File: config.mk
export PLATFORM = asap7
export DESIGN_NAME = seg7_readback
export DESIGN_NICKNAME = d
export VERILOG_FILES = /design/src/rtl/seg7_pkg.sv /design/src/rtl/seg7_pat2bcd.sv /design/src/rtl/seg7_readback.sv
export SDC_FILE = /design/constraint.sdc
export NUM_CORES = 1
export LEC_CHECK = 0
export ABC_AREA = 0
export BUFFER_PORTS_ARGS = -buffer_cell BUFx2_ASAP7_75t_R
export CORE_ASPECT_RATIO = 1.2
export CORE_MARGIN = 1
export CORE_UTILIZATION = 40
export CORNER = BC
export CTS_CLUSTER_SIZE = 40
export DETAILED_ROUTE_END_ITERATION = 8
export GPL_TIMING_DRIVEN = 0
export SETUP_SLACK_MARGIN = 40.0
export SLEW_MARGIN = 20
export SYNTH_ARGS = -nofsm -noshare
export SYNTH_HDL_FRONTEND = slang
export SYNTH_HIERARCHICAL = 1
export SYNTH_MINIMUM_KEEP_SIZE = 0
export SYNTH_SLANG_ARGS = --single-unit
File: constraint.sdc
# times in ps, capacitances in fF
create_clock -name clk -period 350 [get_ports clk]
set_clock_uncertainty 5 [all_clocks]
set_input_delay 52.5 -clock clk [delete_from_list [all_inputs] [get_ports clk]]
set_output_delay 52.5 -clock clk [all_outputs]
set_load 0.5 [all_outputs]
File: src/rtl/seg7_pkg.sv
// Shared 7-segment definitions: active-low segment patterns (bit 0 = segment a),
// decoded digit codes, and the readback FSM state encoding.
package seg7_pkg;

    localparam logic [6:0] SEG_0     = 7'h40;
    localparam logic [6:0] SEG_1     = 7'h79;
    localparam logic [6:0] SEG_2     = 7'h24;
    localparam logic [6:0] SEG_3     = 7'h30;
    localparam logic [6:0] SEG_4     = 7'h19;
    localparam logic [6:0] SEG_5     = 7'h12;
    localparam logic [6:0] SEG_6     = 7'h02;
    localparam logic [6:0] SEG_7     = 7'h78;
    localparam logic [6:0] SEG_8     = 7'h00;
    localparam logic [6:0] SEG_9     = 7'h10;
    localparam logic [6:0] SEG_BLANK = 7'h7F;

    localparam logic [3:0] BCD_BLANK = 4'hE;
    localparam logic [3:0] BCD_BAD   = 4'hF;

    typedef enum logic [1:0] {
        ST_IDLE        = 2'd0,
        ST_WAIT_STABLE = 2'd1,
        ST_DECODE      = 2'd2,
        ST_DONE        = 2'd3
    } state_e;

    // Forward mapping used by the encoder; codes above 9 other than BLANK go dark too.
    function automatic logic [6:0] bcd2seg(input logic [3:0] digit);
        case (digit)
            4'd0:    bcd2seg = SEG_0;
            4'd1:    bcd2seg = SEG_1;
            4'd2:    bcd2seg = SEG_2;
            4'd3:    bcd2seg = SEG_3;
            4'd4:    bcd2seg = SEG_4;
            4'd5:    bcd2seg = SEG_5;
            4'd6:    bcd2seg = SEG_6;
            4'd7:    bcd2seg = SEG_7;
            4'd8:    bcd2seg = SEG_8;
            4'd9:    bcd2seg = SEG_9;
            default: bcd2seg = SEG_BLANK;
        endcase
    endfunction

endpackage

File: src/rtl/seg7_pat2bcd.sv
// Combinational inverse of the segment encoder: one active-low pattern to a digit
// code plus an illegal-pattern flag.
module seg7_pat2bcd
    import seg7_pkg::*;
(
    input  logic [6:0] pat_i,
    output logic [3:0] bcd_c_o,
    output logic       bad_c_o
);

    always_comb begin
        bcd_c_o = BCD_BAD;
        bad_c_o = 1'b1;
        case (pat_i)
            SEG_0:     begin bcd_c_o = 4'd0;      bad_c_o = 1'b0; end
            SEG_1:     begin bcd_c_o = 4'd1;      bad_c_o = 1'b0; end
            SEG_2:     begin bcd_c_o = 4'd2;      bad_c_o = 1'b0; end
            SEG_3:     begin bcd_c_o = 4'd3;      bad_c_o = 1'b0; end
            SEG_4:     begin bcd_c_o = 4'd4;      bad_c_o = 1'b0; end
            SEG_5:     begin bcd_c_o = 4'd5;      bad_c_o = 1'b0; end
            SEG_6:     begin bcd_c_o = 4'd6;      bad_c_o = 1'b0; end
            SEG_7:     begin bcd_c_o = 4'd7;      bad_c_o = 1'b0; end
            SEG_8:     begin bcd_c_o = 4'd8;      bad_c_o = 1'b0; end
            SEG_9:     begin bcd_c_o = 4'd9;      bad_c_o = 1'b0; end
            SEG_BLANK: begin bcd_c_o = BCD_BLANK; bad_c_o = 1'b0; end
            default:   begin bcd_c_o = BCD_BAD;   bad_c_o = 1'b1; end
        endcase
    end

endmodule

File: src/rtl/seg7_readback.sv
// Snapshots the active-low 7-segment buses, waits for them to settle, then decodes
// one digit per cycle and publishes the result atomically with a one-cycle strobe.
module seg7_readback
    import seg7_pkg::*;
#(
    parameter int unsigned NUM_DIGITS  = 6,
    parameter int unsigned STABLE_CYC  = 4,
    parameter int unsigned TIMEOUT_CYC = 64
) (
    input  logic                      clk,
    input  logic                      rst_n,
    input  logic [7*NUM_DIGITS-1:0]   hex_in,
    input  logic                      sample_en,
    output logic [4*NUM_DIGITS-1:0]   bcd_out,
    output logic [NUM_DIGITS-1:0]     bad_mask,
    output logic                      timeout,
    output logic                      snap_valid,
    output logic                      busy
);

    localparam int unsigned HEX_W  = 7 * NUM_DIGITS;
    localparam int unsigned BCD_W  = 4 * NUM_DIGITS;
    localparam int unsigned IDX_W  = (NUM_DIGITS > 1) ? $clog2(NUM_DIGITS) : 1;
    localparam int unsigned SCNT_W = $clog2(STABLE_CYC + 1);
    localparam int unsigned TCNT_W = $clog2(TIMEOUT_CYC + 1);

    state_e             state_q,    state_d;
    logic [HEX_W-1:0]   shadow_q,   shadow_d;
    logic [SCNT_W-1:0]  scnt_q,     scnt_d;
    logic [TCNT_W-1:0]  tcnt_q,     tcnt_d;
    logic [IDX_W-1:0]   idx_q,      idx_d;
    logic [BCD_W-1:0]   work_bcd_q, work_bcd_d;
    logic [NUM_DIGITS-1:0] work_bad_q, work_bad_d;
    logic [BCD_W-1:0]   bcd_q,      bcd_d;
    logic [NUM_DIGITS-1:0] bad_q,   bad_d;
    logic               timeout_q,  timeout_d;
    logic               snap_q,     snap_d;
    logic               busy_q,     busy_d;

    logic [6:0]         cur_pat;
    logic [3:0]         dec_bcd;
    logic               dec_bad;

    // Digit currently being decoded, taken from the frozen shadow copy.
    always_comb begin
        cur_pat = '0;
        for (int unsigned i = 0; i < NUM_DIGITS; i++) begin
            if (idx_q == IDX_W'(i)) cur_pat = shadow_q[7*i +: 7];
        end
    end

    seg7_pat2bcd u_pat2bcd (
        .pat_i   (cur_pat),
        .bcd_c_o (dec_bcd),
        .bad_c_o (dec_bad)
    );

    always_ff @(posedge clk or negedge rst_n) begin
        if (!rst_n) begin
            state_q    <= ST_IDLE;
            shadow_q   <= '0;
            scnt_q     <= '0;
            tcnt_q     <= '0;
            idx_q      <= '0;
            work_bcd_q <= '0;
            work_bad_q <= '0;
            bcd_q      <= {NUM_DIGITS{BCD_BLANK}};
            bad_q      <= '0;
            timeout_q  <= 1'b0;
            snap_q     <= 1'b0;
            busy_q     <= 1'b0;
        end else begin
            state_q    <= state_d;
            shadow_q   <= shadow_d;
            scnt_q     <= scnt_d;
            tcnt_q     <= tcnt_d;
            idx_q      <= idx_d;
            work_bcd_q <= work_bcd_d;
            work_bad_q <= work_bad_d;
            bcd_q      <= bcd_d;
            bad_q      <= bad_d;
            timeout_q  <= timeout_d;
            snap_q     <= snap_d;
            busy_q     <= busy_d;
        end
    end

    always_comb begin
        state_d    = state_q;
        shadow_d   = shadow_q;
        scnt_d     = scnt_q;
        tcnt_d     = tcnt_q;
        idx_d      = idx_q;
        work_bcd_d = work_bcd_q;
        work_bad_d = work_bad_q;
        bcd_d      = bcd_q;
        bad_d      = bad_q;
        timeout_d  = timeout_q;
        snap_d     = 1'b0;

        case (state_q)
            ST_IDLE: begin
                if (sample_en) begin
                    shadow_d = hex_in;
                    scnt_d   = '0;
                    tcnt_d   = '0;
                    state_d  = ST_WAIT_STABLE;
                end
            end

            // Stability wins over timeout; timeout fires once the full budget has elapsed.
            ST_WAIT_STABLE: begin
                tcnt_d = tcnt_q + 1'b1;
                if (hex_in == shadow_q) begin
                    scnt_d = scnt_q + 1'b1;
                end else begin
                    shadow_d = hex_in;
                    scnt_d   = '0;
                end
                if (scnt_d == SCNT_W'(STABLE_CYC)) begin
                    idx_d   = '0;
                    state_d = ST_DECODE;
                end else if (tcnt_q == TCNT_W'(TIMEOUT_CYC)) begin
                    work_bcd_d = {NUM_DIGITS{BCD_BAD}};
                    work_bad_d = '1;
                    bcd_d      = {NUM_DIGITS{BCD_BAD}};
                    bad_d      = '1;
                    timeout_d  = 1'b1;
                    snap_d     = 1'b1;
                    state_d    = ST_DONE;
                end
            end

            ST_DECODE: begin
                for (int unsigned i = 0; i < NUM_DIGITS; i++) begin
                    if (idx_q == IDX_W'(i)) begin
                        work_bcd_d[4*i +: 4] = dec_bcd;
                        work_bad_d[i]        = dec_bad;
                    end
                end
                if (idx_q == IDX_W'(NUM_DIGITS - 1)) begin
                    bcd_d     = work_bcd_d;
                    bad_d     = work_bad_d;
                    timeout_d = 1'b0;
                    snap_d    = 1'b1;
                    state_d   = ST_DONE;
                end else begin
                    idx_d = idx_q + 1'b1;
                end
            end

            ST_DONE: begin
                state_d = ST_IDLE;
            end

            default: begin
                state_d = ST_IDLE;
            end
        endcase

        busy_d = (state_d != ST_IDLE);
    end

    assign bcd_out    = bcd_q;
    assign bad_mask   = bad_q;
    assign timeout    = timeout_q;
    assign snap_valid = snap_q;
    assign busy       = busy_q;

endmodule

==> impl.org, run 1 <==
** Yosys
- Cell taking the most area after synthesis :: DFFASRHQNx1
- The commonest cells after synthesis are DFFASRHQNx1 (115), INVx1 (100), AO21x1 (58).
- After synthesis, the netlist uses 35 different library cells.
- YS warnings :: 33
- Fraction of synthesized cell area taken by the top area cell type :: 43.25%
- By area the synthesized netlist is led by DFFASRHQNx1 (43%), XNOR2x2 (5.4%), AO21x1 (5.0%), AND3x1 (4.3%), INVx1 (4.3%).
- After synthesis the cells add up to 100.8 sq um.
- Synthesis inferred 115 register bits.
- Synthesis produced 716 cells.
- Sequential share of the synthesized area :: 43.25%
- Count leader, synth :: DFFASRHQNx1
- The most used flip-flop cell after synthesis is DFFASRHQNx1.
- After synthesis, the mean cell area works out to 0.1408 sq um.
- After synthesis, the share of flip-flops with an asynchronous set or reset is 100.0%.

** Detailed routing
- Total wire length after detailed routing :: 2.374 mm
- Via count of the routed design :: 7625
- After detailed routing, the number of vias per cell comes to 6.894.
- Total M3 wirelength after detailed routing :: 1.257 mm
- M4 wire length :: 151 microns
- Remaining number of nets flagged by the antenna check after routing :: 0
- The first routing iteration left 166 violations.
- The detailed router put a total of 916 microns of wire on M2.
- Length of the first detailed-routing pass in iterations :: 5
- Dividing the detail-routed wire length by the instance count gives 2.146 microns.
- In the routed design, unresolved DRC markers number 0.

** Layout
- The finished layout holds 1106 standard cells, fillers aside.
- N_diodes :: 0
- Fraction of final layout cells sized beyond drive strength 1 :: 34.25%
- Synthesis-to-finish area growth :: 25.05%
- At the end of the flow, the number of nets in the layout was 1010.
- After routing the design area is 126.1 sq um.
- Filler cells :: 1399

** Floorplan
- The floorplan has 64 rows.
- The die is 16.49 microns wide.
- Area of the placeable core :: 249.1 sq um
- I/O pin cnt :: 78
- Die extent in y :: 19.39 microns
- Once the floorplan was initialized, standard cells occupied 40.46% of the core.
- The die covers 319.7 sq um.

** Timing
- Transition time of the tightest slew-check pin :: 129.5 ps
- Hold violation total from the final report :: 0
- For the final routed database, the setup TNS stands at -26.86 ps.
- Max transition margin :: 59.53%
- Post-route clock period utilization :: 101.1%
- Final hold analysis gives a worst-case slack of 2.520 ps.
- Setup violations remaining at the end of the flow were counted as 17.
- The max-slew violation count is 0.
- Max frequency :: 2.826 GHz
- Shortest clock period the worst path allows after layout :: 353.9 ps
- Setup repair after global routing could not meet its margin everywhere.
- Final worst-path setup slack :: -3.899 ps

** Power and ir drop
- In this run the static leakage power is 81.99 nW.
- IR analysis of the VDD net gives a maximum drop of 4.368 mV.
- Sequential cells account for 36.5% of the total power.
- Switching power share of the total :: 30.66%
- The clock network accounts for 42.3% of the total power.
- Power density over cell area :: 10790 nW/um^2
- Power share of the combinational group :: 21.2%
- Design internal power :: 0.0009434 W
- For this design the total switching power over the nets is 0.0004173 W.

** Critical path
- Worst path required time :: 399 ps
- Type of the worst setup path :: register to register
- Walking the worst path, the cells encountered are BUFx3, INVx2, BUFx6f, AND2x4, BUFx6f, AO32x1, OR3x2, OR4x1, OR3x2, OA21x2, AND4x2, BUFx6f, OR3x2, BUFx6f, NAND2x1, OA211x2, AOI22x1.
- Most frequent cell on the critical path :: BUFx6f
- Kind of end point of the critical path :: register
- The critical path runs through a total of 17 cells.
- Worst path slowest cell :: DFFASRHQNx1
- Longest individual stage delay on the worst path :: 39 ps
- Sort of element at the start of the critical path :: register
- Of all nets on the critical path, the largest fanout is 7.
- The critical path contains buffers and inverters numbering 6 combined.
- Grouping stages by cell kind, the critical path spends the most delay in simple AND/OR/NAND/NOR gates.
- Worst Reg2Reg Path Length in Cells :: 17
- Data arrives at the worst endpoint at 403 ps.
- Register-to-register setup slack :: -4 ps

** CTS
- Worst-Skew Late Latency :: 63 ps
- Clock-pin slew was measured on the worst setup and hold paths at 12 ps.
- The H-tree generated during clock tree synthesis spans 4 levels.
- Clock root buffer master :: BUFx4
- The clock passes through at most 2 buffers.
- TritonCTS built the clock tree.
- For this design, the sink count on the clock tree is 115.
- In this run, CTS created clock tree buffers numbering 17.

** Placed design
- After detailed placement, the total cell area comes to 116.4 sq um.
- Setup Slack @ Placement :: -25.46 ps
- After legalization and detailed placement, the total HPWL measured 1.784 mm.
- Cell count after placement :: 1037
- In this run the tool buffered the top-level ports with 77 buffer cells.
- The congestion estimate from routability-driven global placement came to 0.5796.

** Global routing
- Global routing consumed, over all layers together, 9.123% of the routing resources.
- Largest net degree at the start of global routing :: 43
- The via count of the first global-routing pass is 6791.
- Summed over all layers, the global routing overflow is 0.
- The first global-routing pass estimated 3.636 mm of wire.

** Run status
- The flow ran to the end, but the final reports show violations.
- Violated checks :: negative setup slack

** Job
- Max_cap viols :: 0

** Worst hold path
- Path type of the worst min-delay path :: input port to asynchronous set/reset pin
worst reg2reg max path: stages (launching register included):
cell and delay, ps:
DFFASRHQNx1 39, BUFx3 19, INVx2 9, BUFx6f 13, AND2x4 14, BUFx6f 13
AO32x1 23, OR3x2 30, OR4x1 32, OR3x2 27, OA21x2 15, AND4x2 13
BUFx6f 13, OR3x2 25, BUFx6f 15, NAND2x1 10, OA211x2 23, AOI22x1 9
stage by stage:
stage,util (%),power [W]
5_1_grt,50.60,0.001397
3_3_place_gp,46.46,0.0007758
6_report,50.60,0.001361
2_1_floorplan,-,0.0007213
4_1_cts,50.12,0.001360
3_5_place_dp,46.72,0.0007781
final cells by class:
class | instances | area [sq um] | area share, %
Tie cell | 115 | 5.030 | 3.990
Buffer | 51 | 5.263 | 4.175
Sequential cell | 115 | 43.59 | 34.58
Timing Repair Buffer | 116 | 9.812 | 7.784
Multi-Input combinational cell | 449 | 48.89 | 38.78
Clock buffer | 19 | 3.835 | 3.042
Clock inverter | 13 | 1.385 | 1.099
Tap cell | 128 | 3.732 | 2.961
Inverter | 100 | 4.520 | 3.585
placed cells by master (no fill, tap or decap), types with 4 or more instances in the layout:
| cell type | instances |
|---|---|
| AND2x2 | 7 |
| AND3x1 | 49 |
| AND4x1 | 18 |
| AND5x1 | 8 |
| AO21x1 | 58 |
| AO32x1 | 15 |
| AOI21x1 | 29 |
| AOI22x1 | 18 |
| BUFx10 | 16 |
| BUFx2 | 103 |
| BUFx3 | 36 |
| BUFx6f | 21 |
| DFFASRHQNx1 | 115 |
| INVx1 | 94 |
| INVx2 | 4 |
| INVx4 | 7 |
| INVx5 | 4 |
| NAND2x1 | 36 |
| NOR2x1 | 23 |
| OA211x2 | 27 |
| OA21x2 | 17 |
| OAI21x1 | 11 |
| OAI22x1 | 9 |
| OR2x2 | 8 |
| OR3x1 | 22 |
| OR3x2 | 10 |
| OR4x1 | 16 |
| TIEHIx1 | 115 |
| XNOR2x2 | 34 |
| XOR2x2 | 18 |
per-layer routing:
metal  track usage (%)  part of all wire [%]  vias to the layer above
M1                   -                     -                     2852
M2               20.71                    39                     4411
M3               19.09                    53                      313
M4               2.458                   6.4                       49
M5               2.188                   2.1                        0
M6                   0                     0                        0
M7                   0                     0                        -
sequential cells by signal, summed over array words and instances, names as in the netlist:
signal,flops
shadow_q,42
work_bcd_q,20
work_bad_q,5
idx_q,3
snap_valid,1
bad_mask,6
busy,1
tcnt_q,7
bcd_out,24
scnt_q,3
timeout,1
state_q,2
path summary, 6_finish.rpt:
kind | startpoint | to
worst max register to register | idx_q[0] | bcd_out[2]
min in group clk | hex_in[37] | shadow_q[37]
worst max-delay path | idx_q[0] | bcd_out[2]
worst min register to register | bcd_out[11] | bcd_out[11]
worst min-delay path | rst_n | work_bcd_q[5]
max in group asynchronous | rst_n | bcd_out[1]
logic make-up after synthesis:
group | count (synthesis) | share of synthesized area [%]
AND/OR/NAND/NOR | 210 | 19.31
AO/OA/AOI/OAI | 187 | 20.58
buffers and inverters | 151 | 8.548
flip-flops | 115 | 43.25
XOR/XNOR | 52 | 8.273
other | 1 | 0.04339
power by group through the flow:
| stage | clock (W) | sequential (W) | combinational (W) |
|---|---|---|---|
| finish | 0.000575 | 0.000497 | 0.000289 |
| global route | 0.000597 | 0.000499 | 0.000301 |
| CTS | 0.000582 | 0.000497 | 0.000281 |
| detailed placement | 0 | 0.000505 | 0.000273 |
| global placement | 0 | 0.000508 | 0.000268 |
| floorplan | 0 | 0.000500 | 0.000221 |
repair_timing:
action	4_1_cts	5_1_grt
setup buffers	28	6
gates resized for setup	19	14
endpoints found under the setup margin	44	44
hold buffers	1	1
pin swaps	12	18
endpoints found under the hold margin	3	1
gates cloned	0	1
Power figures use the tool's default switching activity.
==> inputs of run 2 (changes only) <==
- CORE_MARGIN: 1 -> 1.5
==> run 2 against run 1 <==
Compared with the run above: the run still ends with negative setup slack unresolved; via count is 0.58% higher; die area is 12% higher; cell count stayed put; register-to-register slack worse by 3 ps; worst hold slack better by 1.4 ps; clock power is 8.7% higher; sequential share of layout area is 0.22 points lower; critical path depth is 1 lower; global-route usage is 0.85 points lower; cell area is 0.65% higher; non-clock buffer count is 4 higher; flip-flop and latch count stayed put; critical path type unchanged; largest power group unchanged.
==> impl.org, run 2 (synthesis results as in run 1) <==
** Run status
- Status: complete, but fails checks (unchanged).
- Violated checks :: negative setup slack (unchanged)

** Layout
- The fraction of final layout cells with drive strength greater than 1 was 34.39% (was 34.25%).
- Register with the highest flop count :: shadow_q (unchanged)
- The layout-stage area growth over the synthesis result is 25.86% (was 25.05%).
- The number of filler cells placed in the layout came to 1373 (was 1399).
- The number of antenna cells inserted is 0 (unchanged).
- The post-layout net count came to 1014 (was 1010).
- Commonest non-fill, non-tap cells in the layout: DFFASRHQNx1 (115), TIEHIx1 (115), BUFx2 (103) (unchanged).
- The flip-flop count of the largest register, all copies and words added came to 42 (unchanged).

** Floorplan
- Die area :: 356.6 sq um (was 319.7 sq um)
- The top-level port count came to 78 (unchanged).
- Count of standard-cell rows :: 63 (was 64)
- Die extent in y :: 20.39 microns (was 19.39 microns)
- The initial core utilization is 40.95% (was 40.46%).
- Area of the placeable core :: 246.2 sq um (was 249.1 sq um)
- The overall die width came to 17.49 microns (was 16.49 microns).

** Detailed routing
- The routed via count is 7669 (was 7625).
- The initial DRC count is 131 (was 166).
- Total wire length after detailed routing :: 2.422 mm (was 2.374 mm)
- Vias per std cell :: 6.934 (was 6.894)
- The number of antenna-violating nets in the routed design came to 0 (unchanged).
- Length of the first detailed-routing pass in iterations :: 3 (was 5)
- M2 WL :: 922 microns (was 916 microns)
- M4 wire length :: 171 microns (was 151 microns)
- The DRC violation count after routing was 0 (unchanged).
- Detailed-route wire length per cell :: 2.190 microns (was 2.146 microns)
- The routed length on M3 was 1.252 mm (was 1.257 mm).

** Power and ir drop
- Clock network power share :: 44.3% (was 42.3%)
- Net Switching :: 0.0003892 W (was 0.0004173 W)
- Design internal power :: 0.001021 W (was 0.0009434 W)
- Power share of the combinational group :: 20.5% (was 21.2%)
- The worst IR drop on VDD came to 4.978 mV (was 4.368 mV).
- The power density over the cells is 11110 nW/um^2 (was 10790 nW/um^2).
- The switching share of total power came to 27.60% (was 30.66%).
- The leakage dissipation is 83.77 nW (was 81.99 nW).
- Sequential Power Share :: 35.2% (was 36.5%)

** Critical path
- Cell-by-cell trace of the critical path: BUFx3, BUFx3, NOR2x2, BUFx6f, AO32x1, OR3x2, OR4x1, OR4x1, OA21x2, AND4x2, BUFx6f, OR3x2, BUFx6f, NAND2x1, OA211x2, AOI22x1 (was BUFx3, INVx2, BUFx6f, AND2x4, BUFx6f, AO32x1, OR3x2, OR4x1, OR3x2, OA21x2, AND4x2, BUFx6f, OR3x2, BUFx6f, NAND2x1, OA211x2, AOI22x1).
- Worst Reg2Reg Path Length in Cells :: 16 (was 17)
- Worst path slowest cell :: DFFASRHQNx1 (unchanged)
- Longest individual stage delay on the worst path :: 38 ps (was 39 ps)
- The required time of the critical path is 398 ps (was 399 ps).
- Buf/Inv on CP :: 5 (was 6)
- The type of the worst setup path was register to register (unchanged).
- The critical path startpoint category is a register (unchanged).
- The worst reg2reg path endpoint is bcd_out[6] (was bcd_out[2]).
- The critical path arrival came to 406 ps (was 403 ps).
- The minimum setup slack among reg-to-reg paths came to -7 ps (was -4 ps).
- Most frequent cell on the critical path :: BUFx6f (unchanged)
- CP top delay family :: simple AND/OR/NAND/NOR gates (unchanged)
- The worst setup path startpoint was idx_q[0] (unchanged).
- The worst reg2reg path startpoint is idx_q[0] (unchanged).
- The nature of the critical path endpoint is a register (unchanged).
- The biggest fanout along the worst timing path was 8 (was 7).

** Placed design
- Number of port buffers :: 77 (unchanged)
- Detailed placement HPWL :: 1.836 mm (was 1.784 mm)
- The global placement routability congestion is 0.5642 (was 0.5796).
- Setup Slack @ Placement :: -24.03 ps (was -25.46 ps)

** Global routing
- Sum of overflow across all layers after global routing :: 0 (unchanged)
- The pin count of the biggest net entering global routing is 43 (unchanged).
- Global-route wire length before repair :: 3.706 mm (was 3.636 mm)
- The combined global-route utilization of all metal layers was 8.276% (was 9.123%).
- Via count of the first global-routing pass :: 6902 (was 6791)

** Timing
- The max-slew violation count came to 0 (unchanged).
- The worst-margin pin slew came to 115.0 ps (was 129.5 ps).
- Final worst-path setup slack :: -7.117 ps (was -3.899 ps)
- The number of setup violations in the final report is 20 (was 17).
- The post-layout minimum cycle time came to 357.1 ps (was 353.9 ps).
- Max transition margin :: 64.07% (was 59.53%)
- Unrepaired setup endpoints after global routing: yes (unchanged).
- Max frequency :: 2.800 GHz (was 2.826 GHz)
- Post-route clock period utilization :: 102.0% (was 101.1%)
- Worst Hold Slack :: 3.968 ps (was 2.520 ps)
- Hold violation total from the final report :: 0 (unchanged)

** CTS
- Clock buffer count from CTS :: 17 (unchanged)
- H-tree depth reported by CTS :: 4 (unchanged)
- CTS max path bufs :: 2 (unchanged)
- The CTS tree is built (unchanged).
- The clock tree root buffer cell is BUFx4 (unchanged).
- TritonCTS Sinks :: 115 (unchanged)
- The clock-pin slew of the registers on the worst-case setup and hold paths came to 11 ps (was 12 ps).
- Worst-Skew Late Latency :: 62 ps (was 63 ps)

** Worst hold path
- Hold path startpoint :: hex_in[0]
- The path type of the worst min-delay path was input port to register (was input port to asynchronous set/reset pin).
- The path with the worst hold slack has its endpoint at shadow_q[0].
- Counting instances, the worst hold path has a depth of 2.

** Job
- Max_cap viols :: 0 (unchanged)
==> run 2: worst max path at each step <==
stage | endpoint | slack (ps) | depth (start not counted)
finish | bcd_out[6] | -7 | 16
detailed placement | bcd_out[10] | -24 | 15
global placement | bcd_out[10] | -24 | 15
global route | bcd_out[6] | -15 | 16
CTS | work_bcd_q[0] | -2 | 15
floorplan | bcd_out[10] | -2 | 18
==> run 2: area by class of cell <==
cell class                 count  area, sq um  share of cell area, %
multi-input combinational    449        48.99                  38.61
sequential                   115        43.59                  34.36
timing repair buffer         120        10.34                  8.148
buffer                        51        5.322                  4.194
tie                          115        5.030                  3.965
clock buffer                  25        5.016                  3.953
inverter                     100        4.491                  3.539
tap                          126        3.674                  2.896
clock inverter                 5       0.4228                 0.3333
==> run 2: timing repair <==
action / 4_1_cts / 5_1_grt
gates resized for setup: 25 / 10
endpoints found under the hold margin: 18 / 0
pin swaps: 15 / 25
setup buffers: 24 / 16
hold buffers: 1 / 0
endpoints found under the setup margin: 44 / 44
==> run 2: per-stage QoR <==
step | TNS [ps] | utilization [%] | total power, W | instances | cell area [sq um]
6_report | -50.29 | 51.54 | 0.001410 | 1106 | 126.9
5_1_grt | -229.3 | 51.54 | 0.001449 | 1106 | 126.9
3_5_place_dp | -489.0 | 47.26 | 0.0007790 | 1035 | 116.3
3_3_place_gp | -500.5 | 47.00 | 0.0007759 | 1033 | 115.7
2_1_floorplan | -15.71 | - | 0.0007213 | 830 | 106.4
4_1_cts | -11.85 | 50.73 | 0.001413 | 1090 | 124.9
==> run 2: layer usage <==
metal	part of all wire, %	vias to the layer above	track usage, %
M1	-	2858	-
M2	38	4359	18.09
M3	52	390	17.52
M4	7.1	62	2.345
M5	3.1	0	2.271
M6	0	0	0
M7	0	-	0
==> run 2: power groups by stage <==
| stage | sequential, W | combinational (W) | clock [W] |
|---|---|---|---|
| 2_1_floorplan | 0.000500 | 0.000221 | 0 |
| 3_3_place_gp | 0.000508 | 0.000268 | 0 |
| 3_5_place_dp | 0.000505 | 0.000274 | 0 |
| 4_1_cts | 0.000497 | 0.000284 | 0.000632 |
| 5_1_grt | 0.000499 | 0.000301 | 0.000649 |
| 6_report | 0.000497 | 0.000289 | 0.000625 |
==> inputs of run 3 (changes only) <==
- clock period: 350 -> 341 ps (I/O delays scaled with it)
==> run 3 against run 2 <==
Compared with the run above: sequential power increased by 3%; clock power decreased by 1%; flip-flop and latch count unchanged; cell area decreased by 1.2%; the run still ends with negative setup slack unresolved; critical path depth unchanged; highest routed layer unchanged; via count decreased by 0.93%.
==> impl.org, run 3 (synthesis results as in run 1) <==
** Detailed routing
- The number of optimization iterations in the first detailed-route pass came to 4 (was 3).
- The DRC violation count after routing was 0 (unchanged).
- The initial DRC count is 215 (was 131).
- Via count of the routed design :: 7598 (was 7669)
- Total wire length after detailed routing :: 2.409 mm (was 2.422 mm)
- The routed wire length per instance is 2.198 microns (was 2.190 microns).
- The routed via count divided by cell count is 6.932 (was 6.934).
- The number of antenna-violating nets in the routed design was 0 (unchanged).

** Global routing
- The pin count of the biggest net entering global routing came to 41 (was 43).
- The via count of the first global-routing pass came to 6788 (was 6902).
- Sum of overflow across all layers after global routing :: 0 (unchanged)
- Global-route wire length before repair :: 3.714 mm (was 3.706 mm)
- The combined global-route utilization of all metal layers is 8.328% (was 8.276%).

** Power and ir drop
- Power share of the combinational group :: 20.8% (was 20.5%)
- The total power of the final layout was 0.001425 W (was 0.001410 W).
- Leak :: 81.32 nW (was 83.77 nW)
- Net Switching :: 0.0004020 W (was 0.0003892 W)
- Maximum ir drop on the vdd rail :: 4.931 mV (was 4.978 mV)
- Clock network power share :: 43.5% (was 44.3%)
- Sequential Power Share :: 35.8% (was 35.2%)
- The cell-internal power was 0.001023 W (was 0.001021 W).
- The power density over the cells is 11370 nW/um^2 (was 11110 nW/um^2).
- Switching power share of the total :: 28.21% (was 27.60%)

** Timing
- Setup TNS Final :: -414.7 ps (was -50.29 ps)
- The final worst-path setup slack is -21.42 ps (was -7.117 ps).
- The worst-margin pin slew is 115.0 ps (about the same).
- The post-route clock period utilization is 106.3% (was 102.0%).
- The top achievable clock speed was 2.759 GHz (was 2.800 GHz).
- Hold violation total from the final report :: 0 (unchanged)
- Max transition margin :: 64.07% (about the same)
- Number of max-slew violations in the final report :: 0 (unchanged)
- The number of setup violations in the final report was 28 (was 20).
- Unrepaired setup endpoints after global routing: yes (unchanged).
- Worst Hold Slack :: 2.381 ps (was 3.968 ps)
- The post-layout minimum cycle time was 362.4 ps (was 357.1 ps).

** Floorplan
- The area enclosed by the die boundary came to 356.6 sq um (unchanged).
- The number of standard-cell rows in the floorplan came to 63 (unchanged).
- Initial Utilization :: 40.95% (unchanged)
- Area of the placeable core :: 246.2 sq um (unchanged)
- The top-level port count was 78 (unchanged).
- The overall die width came to 17.49 microns (unchanged).
- The height of the chip was 20.39 microns (unchanged).

** Critical path
- Longest individual stage delay on the worst path :: 39 ps (was 38 ps)
- The type of the worst setup path is register to register (unchanged).
- The nature of the critical path endpoint is a register (unchanged).
- Worst path slowest cell :: DFFASRHQNx1 (unchanged)
- Sort of element at the start of the critical path :: register (unchanged)
- Arrival time of the worst setup path :: 412 ps (was 406 ps)
- The biggest fanout along the worst timing path is 10 (was 8).
- Launching point of the worst reg2reg path :: idx_q[0] (unchanged)
- The required time of the critical path was 391 ps (was 398 ps).
- Most frequent cell on the critical path :: BUFx6f (unchanged)
- The number of cells traversed by the worst register-to-register path was 16 (unchanged).
- Register-to-register setup slack :: -21 ps (was -7 ps)
- Endpoint of the worst register-to-register path :: bcd_out[4] (was bcd_out[6])
- Cell-by-cell trace of the critical path: BUFx3, BUFx6f, NOR2x1, BUFx3, AO32x1, OR3x2, OR4x1, OR4x1, OA21x2, AND4x2, BUFx6f, OR3x2, BUFx6f, NAND2x1, OA211x2, AOI22x1 (was BUFx3, BUFx3, NOR2x2, BUFx6f, AO32x1, OR3x2, OR4x1, OR4x1, OA21x2, AND4x2, BUFx6f, OR3x2, BUFx6f, NAND2x1, OA211x2, AOI22x1).

** CTS
- The clock tree root buffer cell is BUFx4 (unchanged).
- TritonCTS Sinks :: 115 (unchanged)
- Worst-Skew Late Latency :: 63 ps (was 62 ps)
- The number of buffers created by CTS is 17 (unchanged).
- Clock slew seen by the registers of the worst setup and hold paths :: 11 ps (about the same)
- The H-tree depth reported by CTS was 4 (unchanged).
- Clock tree from TritonCTS :: built (unchanged)
- The maximum count of clock buffers along a single path is 2 (unchanged).

** Placed design
- The global placement routability congestion was 0.5709 (was 0.5642).
- Setup Slack @ Placement :: -34.73 ps (was -24.03 ps)
- The count of input and output buffers is 77 (unchanged).
- The post-detailed-placement half-perimeter wirelength came to 1.831 mm (was 1.836 mm).

** Run status
- Status :: complete, but fails checks (unchanged)
- Violated checks :: negative setup slack (unchanged)

** Layout
- Synthesis-to-finish area growth :: 24.39% (was 25.86%)
- Commonest non-fill, non-tap cells in the layout: DFFASRHQNx1 (115), TIEHIx1 (115), BUFx2 (103) (unchanged).
- The final standard cell utilization of the core is 50.94% (was 51.54%).
- The largest register by flop count is shadow_q (unchanged).
- N_diodes :: 0 (unchanged)
- The post-layout net count came to 1003 (was 1014).
- The fraction of final layout cells with drive strength greater than 1 came to 33.71% (was 34.39%).
- Number of flip-flops in the largest register :: 42 (unchanged)

** Worst hold path
- The path type of the worst min-delay path is input port to register (unchanged).
- Hold Path End :: shadow_q[0] (unchanged)
- Cell depth of the worst min-delay path :: 2 (unchanged)
- Hold path startpoint :: hex_in[0] (unchanged)

** Job
- The max-cap check violation count came to 0 (unchanged).
## run 3: repair_timing
action,4_1_cts,5_1_grt
setup endpoints to repair,44,44
hold buffers,1,0
gates resized for setup,19,11
endpoints found under the hold margin,10,0
setup buffers,22,7
pin swaps,19,11
## run 3: power by group through the flow
stage / clock network, W / registers [W] / logic (W)
6_report: 0.000619 / 0.000510 / 0.000296
5_1_grt: 0.000641 / 0.000512 / 0.000309
4_1_cts: 0.000623 / 0.000510 / 0.000290
3_5_place_dp: 0 / 0.000518 / 0.000281
3_3_place_gp: 0 / 0.000521 / 0.000276
2_1_floorplan: 0 / 0.000513 / 0.000227
## run 3: layout make-up
cell class,count,area [sq um]
Sequential cell,115,43.59
Buffer,51,5.205
Clock inverter,6,0.4957
Tap cell,126,3.674
Fill cell,1384,120.8
Timing Repair Buffer,109,9.258
Clock buffer,25,4.782
Inverter,100,4.520
Multi-Input combinational cell,449,48.83
Tie cell,115,5.030
## run 3: through the flow
step                instance area, sq um  cells
finish                             125.4   1096
global route                       125.4   1096
detailed placement                 116.3   1035
floorplan                          106.4    830
global placement                   115.7   1033
CTS                                124.3   1089
## run 3: per-layer routing
layer / up-vias / wire length [microns] / global-route usage [%]
M1: 2837 / - / -
M2: 4312 / 907 / 18.24
M3: 392 / 1251 / 17.58
M4: 57 / 189 / 2.621
M5: 0 / 61 / 2.034
M6: 0 / 0 / 0
M7: - / 0 / 0
## run 3: worst max path at each step
stage               slack [ps]     endpoint     start
finish                     -21   bcd_out[4]  idx_q[0]
global route               -29   bcd_out[2]  idx_q[0]
CTS                        -13   bcd_out[2]  idx_q[0]
detailed placement         -35  bcd_out[10]  idx_q[2]
global placement           -34  bcd_out[10]  idx_q[1]
floorplan                  -11  bcd_out[10]  idx_q[0]
## run 3: critical path: cells and delay by family, from the launching register on
family          cells  cell delay [ps]
simple gates        7              147
compound gates      4               77
flops               1               39
buf+inv             5               80
